$ cat config.mk
export PLATFORM = asap7
export DESIGN_NAME = alu_req_driver_311_flat
export DESIGN_NICKNAME = d
export VERILOG_FILES = /design/src/rtl/alu_req_driver_311_if.sv /design/src/rtl/alu_req_driver_311.sv /design/src/flat_wrapper.sv
export SDC_FILE = /design/constraint.sdc
export NUM_CORES = 1
export LEC_CHECK = 0
export ABC_AREA = 1
export BUFFER_PORTS_ARGS = -buffer_cell BUFx4_ASAP7_75t_R
export CORE_MARGIN = 1.5
export CORE_UTILIZATION = 37
export CORNER = TC
export DETAILED_ROUTE_END_ITERATION = 16
export PLACE_DENSITY_LB_ADDON = 0.05
export SYNTH_ARGS = -nofsm -noshare
export SYNTH_HDL_FRONTEND = slang
export SYNTH_SLANG_ARGS = --single-unit
$ cat constraint.sdc
# times in ps, capacitances in fF
create_clock -name Clk_311 -period 235 [get_ports Clk_311]
set_input_delay 70.5 -clock Clk_311 [delete_from_list [all_inputs] [get_ports Clk_311]]
set_output_delay 70.5 -clock Clk_311 [all_outputs]
set_load 2 [all_outputs]
$ cat src/rtl/alu_req_driver_311_if.sv
// Request/ALU/response bundle between the ALU operand driver and its environment.
// master = the driver, slave = the requester, response consumer and ALU side.
interface alu_req_driver_311_if #(
    parameter int CNT_W = 8
);
    logic             Req_Valid_311;
    logic             Req_Ready_311;
    logic [3:0]       Req_Op_311;
    logic [3:0]       Req_A_311;
    logic [3:0]       Req_B_311;
    logic [3:0]       Alu_In1_311;
    logic [3:0]       Alu_In2_311;
    logic [3:0]       Alu_Sel_311;
    logic [7:0]       Alu_Out_311;
    logic             Rsp_Valid_311;
    logic             Rsp_Ready_311;
    logic [7:0]       Rsp_Data_311;
    logic             Rsp_Err_311;
    logic [CNT_W-1:0] Done_Cnt_311;

    modport master (
        input  Req_Valid_311, Req_Op_311, Req_A_311, Req_B_311, Alu_Out_311, Rsp_Ready_311,
        output Req_Ready_311, Alu_In1_311, Alu_In2_311, Alu_Sel_311,
               Rsp_Valid_311, Rsp_Data_311, Rsp_Err_311, Done_Cnt_311
    );

    modport slave (
        output Req_Valid_311, Req_Op_311, Req_A_311, Req_B_311, Alu_Out_311, Rsp_Ready_311,
        input  Req_Ready_311, Alu_In1_311, Alu_In2_311, Alu_Sel_311,
               Rsp_Valid_311, Rsp_Data_311, Rsp_Err_311, Done_Cnt_311
    );
endinterface

$ cat src/rtl/alu_req_driver_311.sv
// Drives registered operands/select into the 4-bit combinational ALU, waits a
// settle time, captures the result and returns it over a valid/ready response.
module alu_req_driver_311 #(
    parameter int SETTLE_CYCLES = 1,
    parameter int CNT_W         = 8
) (
    input logic                  Clk_311,
    input logic                  Rst_311,
    alu_req_driver_311_if.master bus
);
    typedef enum logic [1:0] {IDLE = 2'd0, WAIT = 2'd1, RESP = 2'd2} state_t;

    typedef struct packed {
        logic [3:0] op;
        logic [3:0] a;
        logic [3:0] b;
    } req_t;

    typedef struct packed {
        logic       err;
        logic [7:0] data;
    } rsp_t;

    localparam logic [3:0] SETTLE_LD = 4'(SETTLE_CYCLES - 1);

    if (SETTLE_CYCLES < 1 || SETTLE_CYCLES > 15) begin : g_bad_settle
        $error("SETTLE_CYCLES must be in 1..15");
    end

    state_t           state_q, state_d;
    req_t             alu_q;
    rsp_t             rsp_q;
    logic             err_pend_q;
    logic [3:0]       settle_q;
    logic [CNT_W-1:0] done_q;
    logic             req_ready, rsp_valid, accept, capture, rsp_done;

    always_ff @(posedge Clk_311) begin
        if (Rst_311) state_q <= IDLE;
        else         state_q <= state_d;
    end

    always_comb begin
        state_d = state_q;
        case (state_q)
            IDLE:    if (bus.Req_Valid_311)  state_d = WAIT;
            WAIT:    if (settle_q == 4'd0)   state_d = RESP;
            RESP:    if (bus.Rsp_Ready_311)  state_d = IDLE;
            default: state_d = IDLE;
        endcase
    end

    // Handshake outputs come straight from the state register, so no input
    // reaches an output combinationally.
    always_comb begin
        req_ready = (state_q == IDLE);
        rsp_valid = (state_q == RESP);
        accept    = req_ready && bus.Req_Valid_311;
        capture   = (state_q == WAIT) && (settle_q == 4'd0);
        rsp_done  = rsp_valid && bus.Rsp_Ready_311;
    end

    always_ff @(posedge Clk_311) begin
        if (Rst_311) begin
            alu_q      <= '0;
            err_pend_q <= 1'b0;
            settle_q   <= '0;
            rsp_q      <= '0;
            done_q     <= '0;
        end else begin
            if (accept) begin
                alu_q      <= '{op: bus.Req_Op_311, a: bus.Req_A_311, b: bus.Req_B_311};
                err_pend_q <= ((bus.Req_Op_311 == 4'd3) || (bus.Req_Op_311 == 4'd4)) &&
                              (bus.Req_B_311 == 4'd0);
                settle_q   <= SETTLE_LD;
            end else if ((state_q == WAIT) && (settle_q != 4'd0)) begin
                settle_q <= settle_q - 4'd1;
            end
            // ALU is still driven on a zero divisor; its output is simply replaced.
            if (capture)
                rsp_q <= '{err: err_pend_q, data: (err_pend_q ? 8'hFF : bus.Alu_Out_311)};
            if (rsp_done)
                done_q <= done_q + CNT_W'(1);
        end
    end

    assign bus.Req_Ready_311 = req_ready;
    assign bus.Rsp_Valid_311 = rsp_valid;
    assign bus.Alu_In1_311   = alu_q.a;
    assign bus.Alu_In2_311   = alu_q.b;
    assign bus.Alu_Sel_311   = alu_q.op;
    assign bus.Rsp_Data_311  = rsp_q.data;
    assign bus.Rsp_Err_311   = rsp_q.err;
    assign bus.Done_Cnt_311  = done_q;
endmodule

$ cat src/flat_wrapper.sv
// flat-port wrapper written by rule: the top's interface ports become plain ports
module alu_req_driver_311_flat 
#(
    parameter int SETTLE_CYCLES = 1,
    parameter int CNT_W         = 8
)
  (Clk_311, Rst_311, bus_Req_Valid_311, bus_Req_Op_311, bus_Req_A_311, bus_Req_B_311, bus_Alu_Out_311, bus_Rsp_Ready_311, bus_Req_Ready_311, bus_Alu_In1_311, bus_Alu_In2_311, bus_Alu_Sel_311, bus_Rsp_Valid_311, bus_Rsp_Data_311, bus_Rsp_Err_311, bus_Done_Cnt_311);
  alu_req_driver_311_if #(.CNT_W(CNT_W)) bus_i ();
  input logic Clk_311;
  input logic Rst_311;
  input wire logic [$bits(bus_i.Req_Valid_311)-1:0] bus_Req_Valid_311;
  input wire logic [$bits(bus_i.Req_Op_311)-1:0] bus_Req_Op_311;
  input wire logic [$bits(bus_i.Req_A_311)-1:0] bus_Req_A_311;
  input wire logic [$bits(bus_i.Req_B_311)-1:0] bus_Req_B_311;
  input wire logic [$bits(bus_i.Alu_Out_311)-1:0] bus_Alu_Out_311;
  input wire logic [$bits(bus_i.Rsp_Ready_311)-1:0] bus_Rsp_Ready_311;
  output wire logic [$bits(bus_i.Req_Ready_311)-1:0] bus_Req_Ready_311;
  output wire logic [$bits(bus_i.Alu_In1_311)-1:0] bus_Alu_In1_311;
  output wire logic [$bits(bus_i.Alu_In2_311)-1:0] bus_Alu_In2_311;
  output wire logic [$bits(bus_i.Alu_Sel_311)-1:0] bus_Alu_Sel_311;
  output wire logic [$bits(bus_i.Rsp_Valid_311)-1:0] bus_Rsp_Valid_311;
  output wire logic [$bits(bus_i.Rsp_Data_311)-1:0] bus_Rsp_Data_311;
  output wire logic [$bits(bus_i.Rsp_Err_311)-1:0] bus_Rsp_Err_311;
  output wire logic [$bits(bus_i.Done_Cnt_311)-1:0] bus_Done_Cnt_311;
  assign bus_i.Req_Valid_311 = bus_Req_Valid_311;
  assign bus_i.Req_Op_311 = bus_Req_Op_311;
  assign bus_i.Req_A_311 = bus_Req_A_311;
  assign bus_i.Req_B_311 = bus_Req_B_311;
  assign bus_i.Alu_Out_311 = bus_Alu_Out_311;
  assign bus_i.Rsp_Ready_311 = bus_Rsp_Ready_311;
  assign bus_Req_Ready_311 = bus_i.Req_Ready_311;
  assign bus_Alu_In1_311 = bus_i.Alu_In1_311;
  assign bus_Alu_In2_311 = bus_i.Alu_In2_311;
  assign bus_Alu_Sel_311 = bus_i.Alu_Sel_311;
  assign bus_Rsp_Valid_311 = bus_i.Rsp_Valid_311;
  assign bus_Rsp_Data_311 = bus_i.Rsp_Data_311;
  assign bus_Rsp_Err_311 = bus_i.Rsp_Err_311;
  assign bus_Done_Cnt_311 = bus_i.Done_Cnt_311;
  alu_req_driver_311 #(.SETTLE_CYCLES(SETTLE_CYCLES), .CNT_W(CNT_W)) u_core (.Clk_311(Clk_311), .Rst_311(Rst_311), .bus(bus_i));
endmodule
$ cat asap7_excerpts/config.mk
# Some lines of asap7/config.mk
# A value set with ?= is a default, which the design's own settings replace.
export DONT_USE_CELLS          = *x1p*_ASAP7* *xp*_ASAP7*
export DONT_USE_CELLS          += SDF* ICG*
export IO_PLACER_H             ?= M4
export IO_PLACER_V             ?= M5
export PLACE_DENSITY ?= 0.60
export MIN_ROUTING_LAYER       ?= M2
export MIN_CLK_ROUTING_LAYER   ?= M4
export MAX_ROUTING_LAYER       ?= M7
$ cat asap7_excerpts/tech.lef
# Some lines of asap7/lef/asap7_tech_1x_201209.lef
LAYER M1
  TYPE ROUTING ;
  DIRECTION VERTICAL ;
  PITCH 0.036 ;
  WIDTH 0.018 ;
END M1
LAYER M2
  TYPE ROUTING ;
  DIRECTION HORIZONTAL ;
  WIDTH 0.018 ;
  PITCH 0.045 0.036 ;
END M2
LAYER M3
  TYPE ROUTING ;
  DIRECTION VERTICAL ;
  PITCH 0.036 ;
  WIDTH 0.018 ;
END M3
LAYER M4
  TYPE ROUTING ;
  DIRECTION HORIZONTAL ;
  PITCH 0.048 ;
  WIDTH 0.024 ;
END M4
LAYER M5
  TYPE ROUTING ;
  DIRECTION VERTICAL ;
  PITCH 0.048 ;
  WIDTH 0.024 ;
END M5
LAYER M6
  TYPE ROUTING ;
  DIRECTION HORIZONTAL ;
  PITCH 0.064 ;
  WIDTH 0.032 ;
END M6
LAYER M7
  TYPE ROUTING ;
  DIRECTION VERTICAL ;
  PITCH 0.064 ;
  WIDTH 0.032 ;
  TYPE ROUTING ;
  DIRECTION VERTICAL ;
END M7
# Some lines of asap7/lef/asap7sc7p5t_28_R_1x_220121a.lef
SITE asap7sc7p5t
  CLASS CORE ;
  SIZE 0.054 BY 0.270 ;
END asap7sc7p5t
$ cat asap7_excerpts/setRC.tcl
# Some lines of asap7/setRC.tcl
# kohm/um and fF/um, for estimates until the routed wires are extracted.
set_layer_rc -layer M2 -resistance 4.62311E-02 -capacitance 1.84542E-01
set_layer_rc -layer M3 -resistance 3.63251E-02 -capacitance 1.53955E-01
set_layer_rc -layer M4 -resistance 2.03083E-02 -capacitance 1.89434E-01
set_layer_rc -layer M5 -resistance 1.93005E-02 -capacitance 1.71593E-01
set_layer_rc -layer M6 -resistance 1.18619E-02 -capacitance 1.76146E-01
set_layer_rc -layer M7 -resistance 1.25311E-02 -capacitance 1.47030E-01
set_wire_rc -signal -resistance 3.23151E-02 -capacitance 1.73323E-01
set_wire_rc -clock -resistance 5.13971E-02 -capacitance 1.44549E-01
$ cat asap7_excerpts/cells.lib
/* Excerpt of the cell library that the flow read, with its values unchanged. It holds, for a
   selection of cell families, the type with the most instances after synthesis. Some cells of the
   worst setup path after synthesis are included. Delay tables are given for some arcs of that path.
   All files have the units and conditions of the first. Other cells, attributes and tables are
   omitted. */
/* asap7/lib/NLDM/asap7sc7p5t_INVBUF_RVT_TT_nldm_220122.lib.gz */
library (asap7sc7p5t_INVBUF_RVT_TT_nldm_211120) {
  delay_model : table_lookup;
  capacitive_load_unit (1,ff);
  leakage_power_unit : "1pW";
  time_unit : "1ps";
  voltage_unit : "1V";
  nom_temperature : 25;
  nom_voltage : 0.7;
  operating_conditions (PVT_0P7V_25C) {
    process : 1;
    temperature : 25;
    voltage : 0.7;
  }
  lu_table_template (delay_template_7x7_x1) {
    variable_1 : input_net_transition;
    variable_2 : total_output_net_capacitance;
  }
  cell (INVx1_ASAP7_75t_R) {
    area : 0.04374;
    leakage_power () {
      value : 51.1588;
    }
    pin (Y) {
      direction : output;
      function : "!A";
    }
    pin (A) {
      direction : input;
      capacitance : 0.619928;
      rise_capacitance : 0.619928;
      fall_capacitance : 0.619647;
    }
  }
  cell (INVx4_ASAP7_75t_R) {
    area : 0.08748;
    pin (Y) {
      direction : output;
      function : "!A";
      timing () {
        related_pin : "A";
        timing_sense : negative_unate;
        timing_type : combinational;
        cell_fall (delay_template_7x7_x1) {
          index_1 ("5, 10, 20, 40, 80, 160, 320");
          index_2 ("2.88, 5.76, 11.52, 23.04, 46.08, 92.16, 184.32");
          values ( \
            "5.77387, 8.1719, 12.8876, 22.3056, 41.0858, 78.6737, 153.832", \
            "7.3937, 9.92727, 14.6436, 24.0479, 42.7903, 80.4096, 155.504", \
            "9.68742, 13.0611, 18.2537, 27.7135, 46.4989, 84.037, 159.265", \
            "12.6876, 17.405, 24.3913, 34.9901, 53.5655, 91.2315, 166.59", \
            "16.5167, 23.0462, 32.7445, 46.9008, 68.0923, 105.41, 180.271", \
            "21.3209, 30.2569, 43.6063, 62.9161, 92.1205, 134.655, 209.699", \
            "26.8802, 39.1896, 57.7266, 84.6504, 124.323, 182.389, 268.219" \
          );
        }
      }
    }
    pin (A) {
      direction : input;
      capacitance : 2.33645;
      rise_capacitance : 2.3361;
      fall_capacitance : 2.33645;
    }
  }
}
/* asap7/lib/NLDM/asap7sc7p5t_OA_RVT_TT_nldm_211120.lib.gz */
library (asap7sc7p5t_OA_RVT_TT_nldm_211120) {
  cell (OA21x2_ASAP7_75t_R) {
    area : 0.10206;
    leakage_power () {
      value : 177.822;
    }
    pin (Y) {
      direction : output;
      function : "(A1 * B) + (A2 * B)";
    }
    pin (A1) {
      direction : input;
      capacitance : 0.554684;
      rise_capacitance : 0.547145;
      fall_capacitance : 0.554684;
    }
    pin (A2) {
      direction : input;
      capacitance : 0.584891;
      rise_capacitance : 0.583924;
      fall_capacitance : 0.584891;
    }
    pin (B) {
      direction : input;
      capacitance : 0.572654;
      rise_capacitance : 0.572654;
      fall_capacitance : 0.565111;
    }
  }
}
/* asap7/lib/NLDM/asap7sc7p5t_SEQ_RVT_TT_nldm_220123.lib */
library (asap7sc7p5t_SEQ_RVT_TT_nldm_220123) {
  cell (DFFHQNx1_ASAP7_75t_R) {
    area : 0.2916;
    leakage_power () {
      value : 229.737;
    }
    pin (QN) {
      direction : output;
      function : "IQN";
    }
    pin (CLK) {
      direction : input;
      capacitance : 0.474736;
      rise_capacitance : 0.474467;
      fall_capacitance : 0.474736;
    }
    pin (D) {
      direction : input;
      capacitance : 0.558822;
      rise_capacitance : 0.558822;
      fall_capacitance : 0.555706;
    }
    ff (IQN,IQNN) {
      clocked_on : "CLK";
      next_state : "!D";
    }
  }
}
/* asap7/lib/NLDM/asap7sc7p5t_SIMPLE_RVT_TT_nldm_211120.lib.gz */
library (asap7sc7p5t_SIMPLE_RVT_TT_nldm_211120) {
  lu_table_template (delay_template_7x7_x1) {
    variable_1 : input_net_transition;
    variable_2 : total_output_net_capacitance;
  }
  cell (NAND2x1_ASAP7_75t_R) {
    area : 0.08748;
    leakage_power () {
      value : 91.2355;
    }
    pin (Y) {
      direction : output;
      function : "(!A) + (!B)";
    }
    pin (A) {
      direction : input;
      capacitance : 0.990183;
      rise_capacitance : 0.990183;
      fall_capacitance : 0.953971;
    }
    pin (B) {
      direction : input;
      capacitance : 0.990331;
      rise_capacitance : 0.988843;
      fall_capacitance : 0.990331;
    }
  }
  cell (NAND2x2_ASAP7_75t_R) {
    area : 0.1458;
    pin (Y) {
      direction : output;
      function : "(!A) + (!B)";
      timing () {
        related_pin : "A";
        timing_sense : negative_unate;
        timing_type : combinational;
        cell_rise (delay_template_7x7_x1) {
          index_1 ("5, 10, 20, 40, 80, 160, 320");
          index_2 ("1.44, 2.88, 5.76, 11.52, 23.04, 46.08, 92.16");
          values ( \
            "10.308, 13.3441, 19.0595, 30.568, 53.4593, 99.1586, 190.513", \
            "12.0015, 14.9962, 20.89, 32.3737, 55.2773, 100.898, 192.259", \
            "15.6461, 18.69, 24.5359, 36.0475, 58.9927, 104.532, 195.885", \
            "21.1904, 25.2834, 32.0861, 43.7188, 66.3631, 112.205, 203.298", \
            "28.903, 34.6813, 43.8463, 58.3173, 81.7271, 126.992, 217.873", \
            "40.2223, 47.9293, 60.3941, 80.5302, 110.895, 157.637, 248.58", \
            "56.9282, 67.1518, 84.3181, 111.403, 153.341, 214.891, 310.729" \
          );
        }
      }
    }
    pin (A) {
      direction : input;
      capacitance : 1.92205;
      rise_capacitance : 1.92205;
      fall_capacitance : 1.84754;
    }
    pin (B) {
      direction : input;
      capacitance : 2.03952;
      rise_capacitance : 2.03814;
      fall_capacitance : 2.03952;
    }
  }
  cell (NOR2x2_ASAP7_75t_R) {
    area : 0.1458;
    pin (Y) {
      direction : output;
      function : "(!A * !B)";
      timing () {
        related_pin : "A";
        timing_sense : negative_unate;
        timing_type : combinational;
        cell_rise (delay_template_7x7_x1) {
          index_1 ("5, 10, 20, 40, 80, 160, 320");
          index_2 ("1.44, 2.88, 5.76, 11.52, 23.04, 46.08, 92.16");
          values ( \
            "9.42473, 12.3153, 18.0024, 29.2776, 51.7681, 96.7169, 186.599", \
            "10.9319, 13.8412, 19.5567, 30.8409, 53.3391, 98.3042, 188.183", \
            "13.3093, 16.5588, 22.3175, 33.6461, 56.1678, 101.148, 191.059", \
            "16.4824, 20.3832, 27.1956, 38.9716, 61.5099, 106.616, 196.553", \
            "20.5685, 25.7308, 34.2541, 48.2989, 72.3096, 117.356, 207.345", \
            "25.0246, 32.1889, 43.6669, 61.4673, 90.4907, 138.681, 228.939", \
            "29.5983, 39.4457, 55.1439, 79.2723, 115.73, 174.693, 270.315" \
          );
        }
      }
    }
    pin (A) {
      direction : input;
      capacitance : 1.93079;
      rise_capacitance : 1.86264;
      fall_capacitance : 1.93079;
    }
    pin (B) {
      direction : input;
      capacitance : 2.05083;
      rise_capacitance : 2.05083;
      fall_capacitance : 2.04352;
    }
  }
}
-- The excerpt's cells in the synthesized netlist
- instances and area (library cell ; number ; total area (µm²)):
    INVx1 ; 38 ; 1.662
    DFFHQNx1 ; 36 ; 10.498
    OA21x2 ; 23 ; 2.347
    NAND2x1 ; 14 ; 1.225
    NOR2x2 ; 7 ; 1.021
    NAND2x2 ; 2 ; 0.292
    INVx4 ; 1 ; 0.087
    other types (20) ; 85 ; 9.375
    total ; 206 ; 26.506

-- Slew, load and delay along the worst setup path after synthesis
Ideal clock, no wire load.
- path type: flip-flop to flip-flop
- clock arrival at the launching flip-flop: 0.0 ps
- arcs (library cell ; timing arc ; edge in and out ; slew at the input (ps) ; load capacitance (fF) ; arc delay (ps)):
    DFFHQNx1 ; CLK to QN ; rise to fall ; 0.0 ; 6.06 ; 70.7
    NAND2x2 ; A to Y ; fall to rise ; 55.0 ; 3.30 ; 29.9
    INVx4 ; A to Y ; rise to fall ; 31.8 ; 3.22 ; 11.9
    NAND2x2 ; A to Y ; fall to rise ; 12.8 ; 8.11 ; 26.6
    BUFx12f ; A to Y ; rise to rise ; 42.6 ; 12.09 ; 28.4
    NOR3x1 ; A to Y ; rise to fall ; 15.4 ; 1.93 ; 16.3
    NOR2x2 ; A to Y ; fall to rise ; 26.0 ; 0.56 ; 12.1
- arrival time: 195.9 ps
- required time: 214.9 ps
- slack: 18.9 ps

==> reports/metrics.cfg <==
[route]
routedWlPerCell_um=1.44
num_vias=1904
viasPerCell=5.41
wirelength_um=508
drt_iter0_markers=41
drcViolationCount=0
ant_nets=0
first_pass_iters=2

[critical_path]
crit_chain=BUFx3 > AND2x4 > BUFx6f
r2r-start=u_core.state_q[0]$_SDFFE_PP0P_
max_stage_delay_ps=65
cp.arrival_ps=178
worst-path-max-fanout=2
required_ps=165
critPathKind=reg2out
end_kind=output pin
cp-start-kind=flop
cpLargestDelayFamily=flip-flops
crit_path_top_delay_cell=DFFHQNx1
path_buf_inv=2
critPathLaunch=u_core.state_q[0]$_SDFFE_PP0P_

[die]
chipWidth_um=11.5
die_h_um=11.5
ios=55
start_util_pct=38.8
num_rows=30
dieArea_um2=131
core_area_um2=68.2

[status]
run_status=finished with violations
violations=setup timing

[sta]
period_needed_ps=249
period_share_pct=106
slew_viol_final=0
tns_ps=-21.5
fin_skew_ps=4.67
maxSlewHeadroom_pct=69.3
whs_ps=44.6
rsz0062_at_grt=true
fmax_ghz=4.02
fin_ws_ps=-14.0
finalSetupViolCount=2
max_slew.worst_pin.slew_ps=98.4
finalHoldViolCount=0

[clocking]
cts_sinks=36
clock-root-buffer=BUFx2
cts_inserted_buffers=5
insertion_delay_ps=51
cts_buffer_depth=2
path_clk_slew_ps=34
hold_buffers=0
cts_tree=done
h-tree-depth=2

[place]
dp_hpwl_um=396
portBuffers=54
placed_cell_area_um2=33.9
routabilityCongestion=0.529

[grt]
grt_max_degree=20
grt_pass1_vias=1916
overflow=0
grt_first_pass_wirelength_um=850
grt_use_total_pct=4.85

[power]
power_leakage_uw=0.0374
p_per_area_mw_per_mm2=10500
power_uw=387
peakVddDrop_mv=2.99

[layout]
nNetsFinal=316
fin_area_um2=36.8
drive_gt1_share_pct=49.0
mostFrequentLayoutCell=BUFx4
layout_common_cells=BUFx4 (51), DFFHQNx1 (36), INVx1 (33)
nFillCells=395
fin_util_pct=53.9
diodes=0
syn_to_final_growth_pct=38.8

[synthesis]
ys_warn_count=1
yosys.area_share.simple_pct=27.7
synth_seq_area_share_pct=39.6
syn_area_um2=26.5
avgSynthCellArea_um2=0.129
syn_nets=230
synthAdderAreaFrac_pct=0
ys_ff_latch=36
synthCells=206
synth_xor_area_share_pct=0
synth_comb_area_leader=simple AND/OR/NAND/NOR gates
synth_compound_area_share_pct=22.7
yosysUniqueCellTypes=27

[min_path]
min-delay-start=bus_Req_A_311[3]
hold_class=in2reg

[flow_run]
maxCapViolations=0

==> through the flow <==
step                worst slack [ps]  instances
finish                         -14.0        352
global route                   -20.8        352
global placement                13.0        322
floorplan                       18.9        206
detailed placement              12.1        322
CTS                            -16.2        342
==> where the power goes <==
| group | switching [uW] | total (uW) | internal (uW) |
|---|---|---|---|
| Combinational | 42.4 | 92.6 | 50.2 |
| Sequential | 4.14 | 198 | 194 |
| Clock | 58.9 | 96.2 | 37.2 |
==> layout make-up <==
| type | count | area (um^2) | area share, % |
|---|---|---|---|
| Inverter | 41 | 1.97 | 5.35 |
| Multi-Input combinational cell | 122 | 13.5 | 36.6 |
| Tap cell | 60 | 1.75 | 4.75 |
| Timing Repair Buffer | 86 | 8.50 | 23.1 |
| Sequential cell | 36 | 10.5 | 28.5 |
| Clock buffer | 7 | 0.598 | 1.62 |
==> flip-flops by register name, summed over array words and instances, names as in the netlist <==
signal	count
u_core.bus.Done_Cnt_311	8
u_core.bus.Alu_Sel_311	4
u_core.err_pend_q	1
u_core.bus.Rsp_Err_311	1
u_core.settle_q	4
u_core.bus.Alu_In1_311	4
u_core.bus.Rsp_Data_311	8
u_core.state_q	2
u_core.bus.Alu_In2_311	4
==> metal layers <==
layer | wire [um] | track usage [%] | share of wire [%] | up-vias
M4 | 42 | 2.45 | 8.3 | 40
M3 | 235 | 9.16 | 46 | 82
M2 | 197 | 9.84 | 39 | 959
M5 | 33 | 2.34 | 6.5 | 0
M6 | 0 | 0 | 0 | 0
M1 | - | - | - | 823
M7 | 0 | 0 | 0 | -
==> kinds of logic (layout without fill, tap and decap cells) <==
family / count (synthesis) / in the layout
AND/OR/NAND/NOR: 66 / 66
AO/OA/AOI/OAI: 56 / 56
buffers and inverters: 48 / 134
flip-flops: 36 / 36
==> synthesized netlist by cell type <==
master / count / share of area (%)
AND2x2: 4 / 1.3
BUFx12f: 1 / 0.99
OA211x2: 1 / 0.44
INVx4: 1 / 0.33
OA21x2: 23 / 8.9
NAND3x1: 1 / 0.61
INVx3: 2 / 0.55
DFFHQNx1: 36 / 40
AOI211x1: 2 / 1.3
NOR2x2: 7 / 3.9
OR2x2: 1 / 0.33
NOR2x1: 14 / 4.6
OAI21x1: 7 / 3.1
AND4x1: 1 / 0.39
OR3x1: 1 / 0.33
AND3x4: 1 / 0.77
AO21x1: 11 / 3.6
BUFx4f: 1 / 0.44
AOI21x1: 11 / 4.8
INVx1: 38 / 6.3
NAND2x1: 14 / 4.6
AND2x4: 2 / 1.1
OAI22x1: 1 / 0.55
BUFx2: 5 / 1.4
AND3x1: 8 / 2.6
NOR3x1: 10 / 6.1
NAND2x2: 2 / 1.1
==> what timing repair did <==
action	CTS	global route
pin swaps	1	2
setup buffers	13	10
setup endpoints to repair	9	14
gates resized for setup	10	3
==> final timing paths <==
check | to | slack [ps] | depth (start not counted)
worst min register to register | u_core.settle_q[3]$_SDFFE_PP0P_ | 50 | 1
worst max-delay path | bus_Req_Ready_311 | -14 | 3
worst min-delay path | u_core.bus.Alu_In1_311[3]$_SDFFE_PP0P_ | 45 | 2
worst max register to register | u_core.bus.Alu_In2_311[2]$_SDFFE_PP0P_ | 9 | 6
Power figures use the tool's default switching activity.
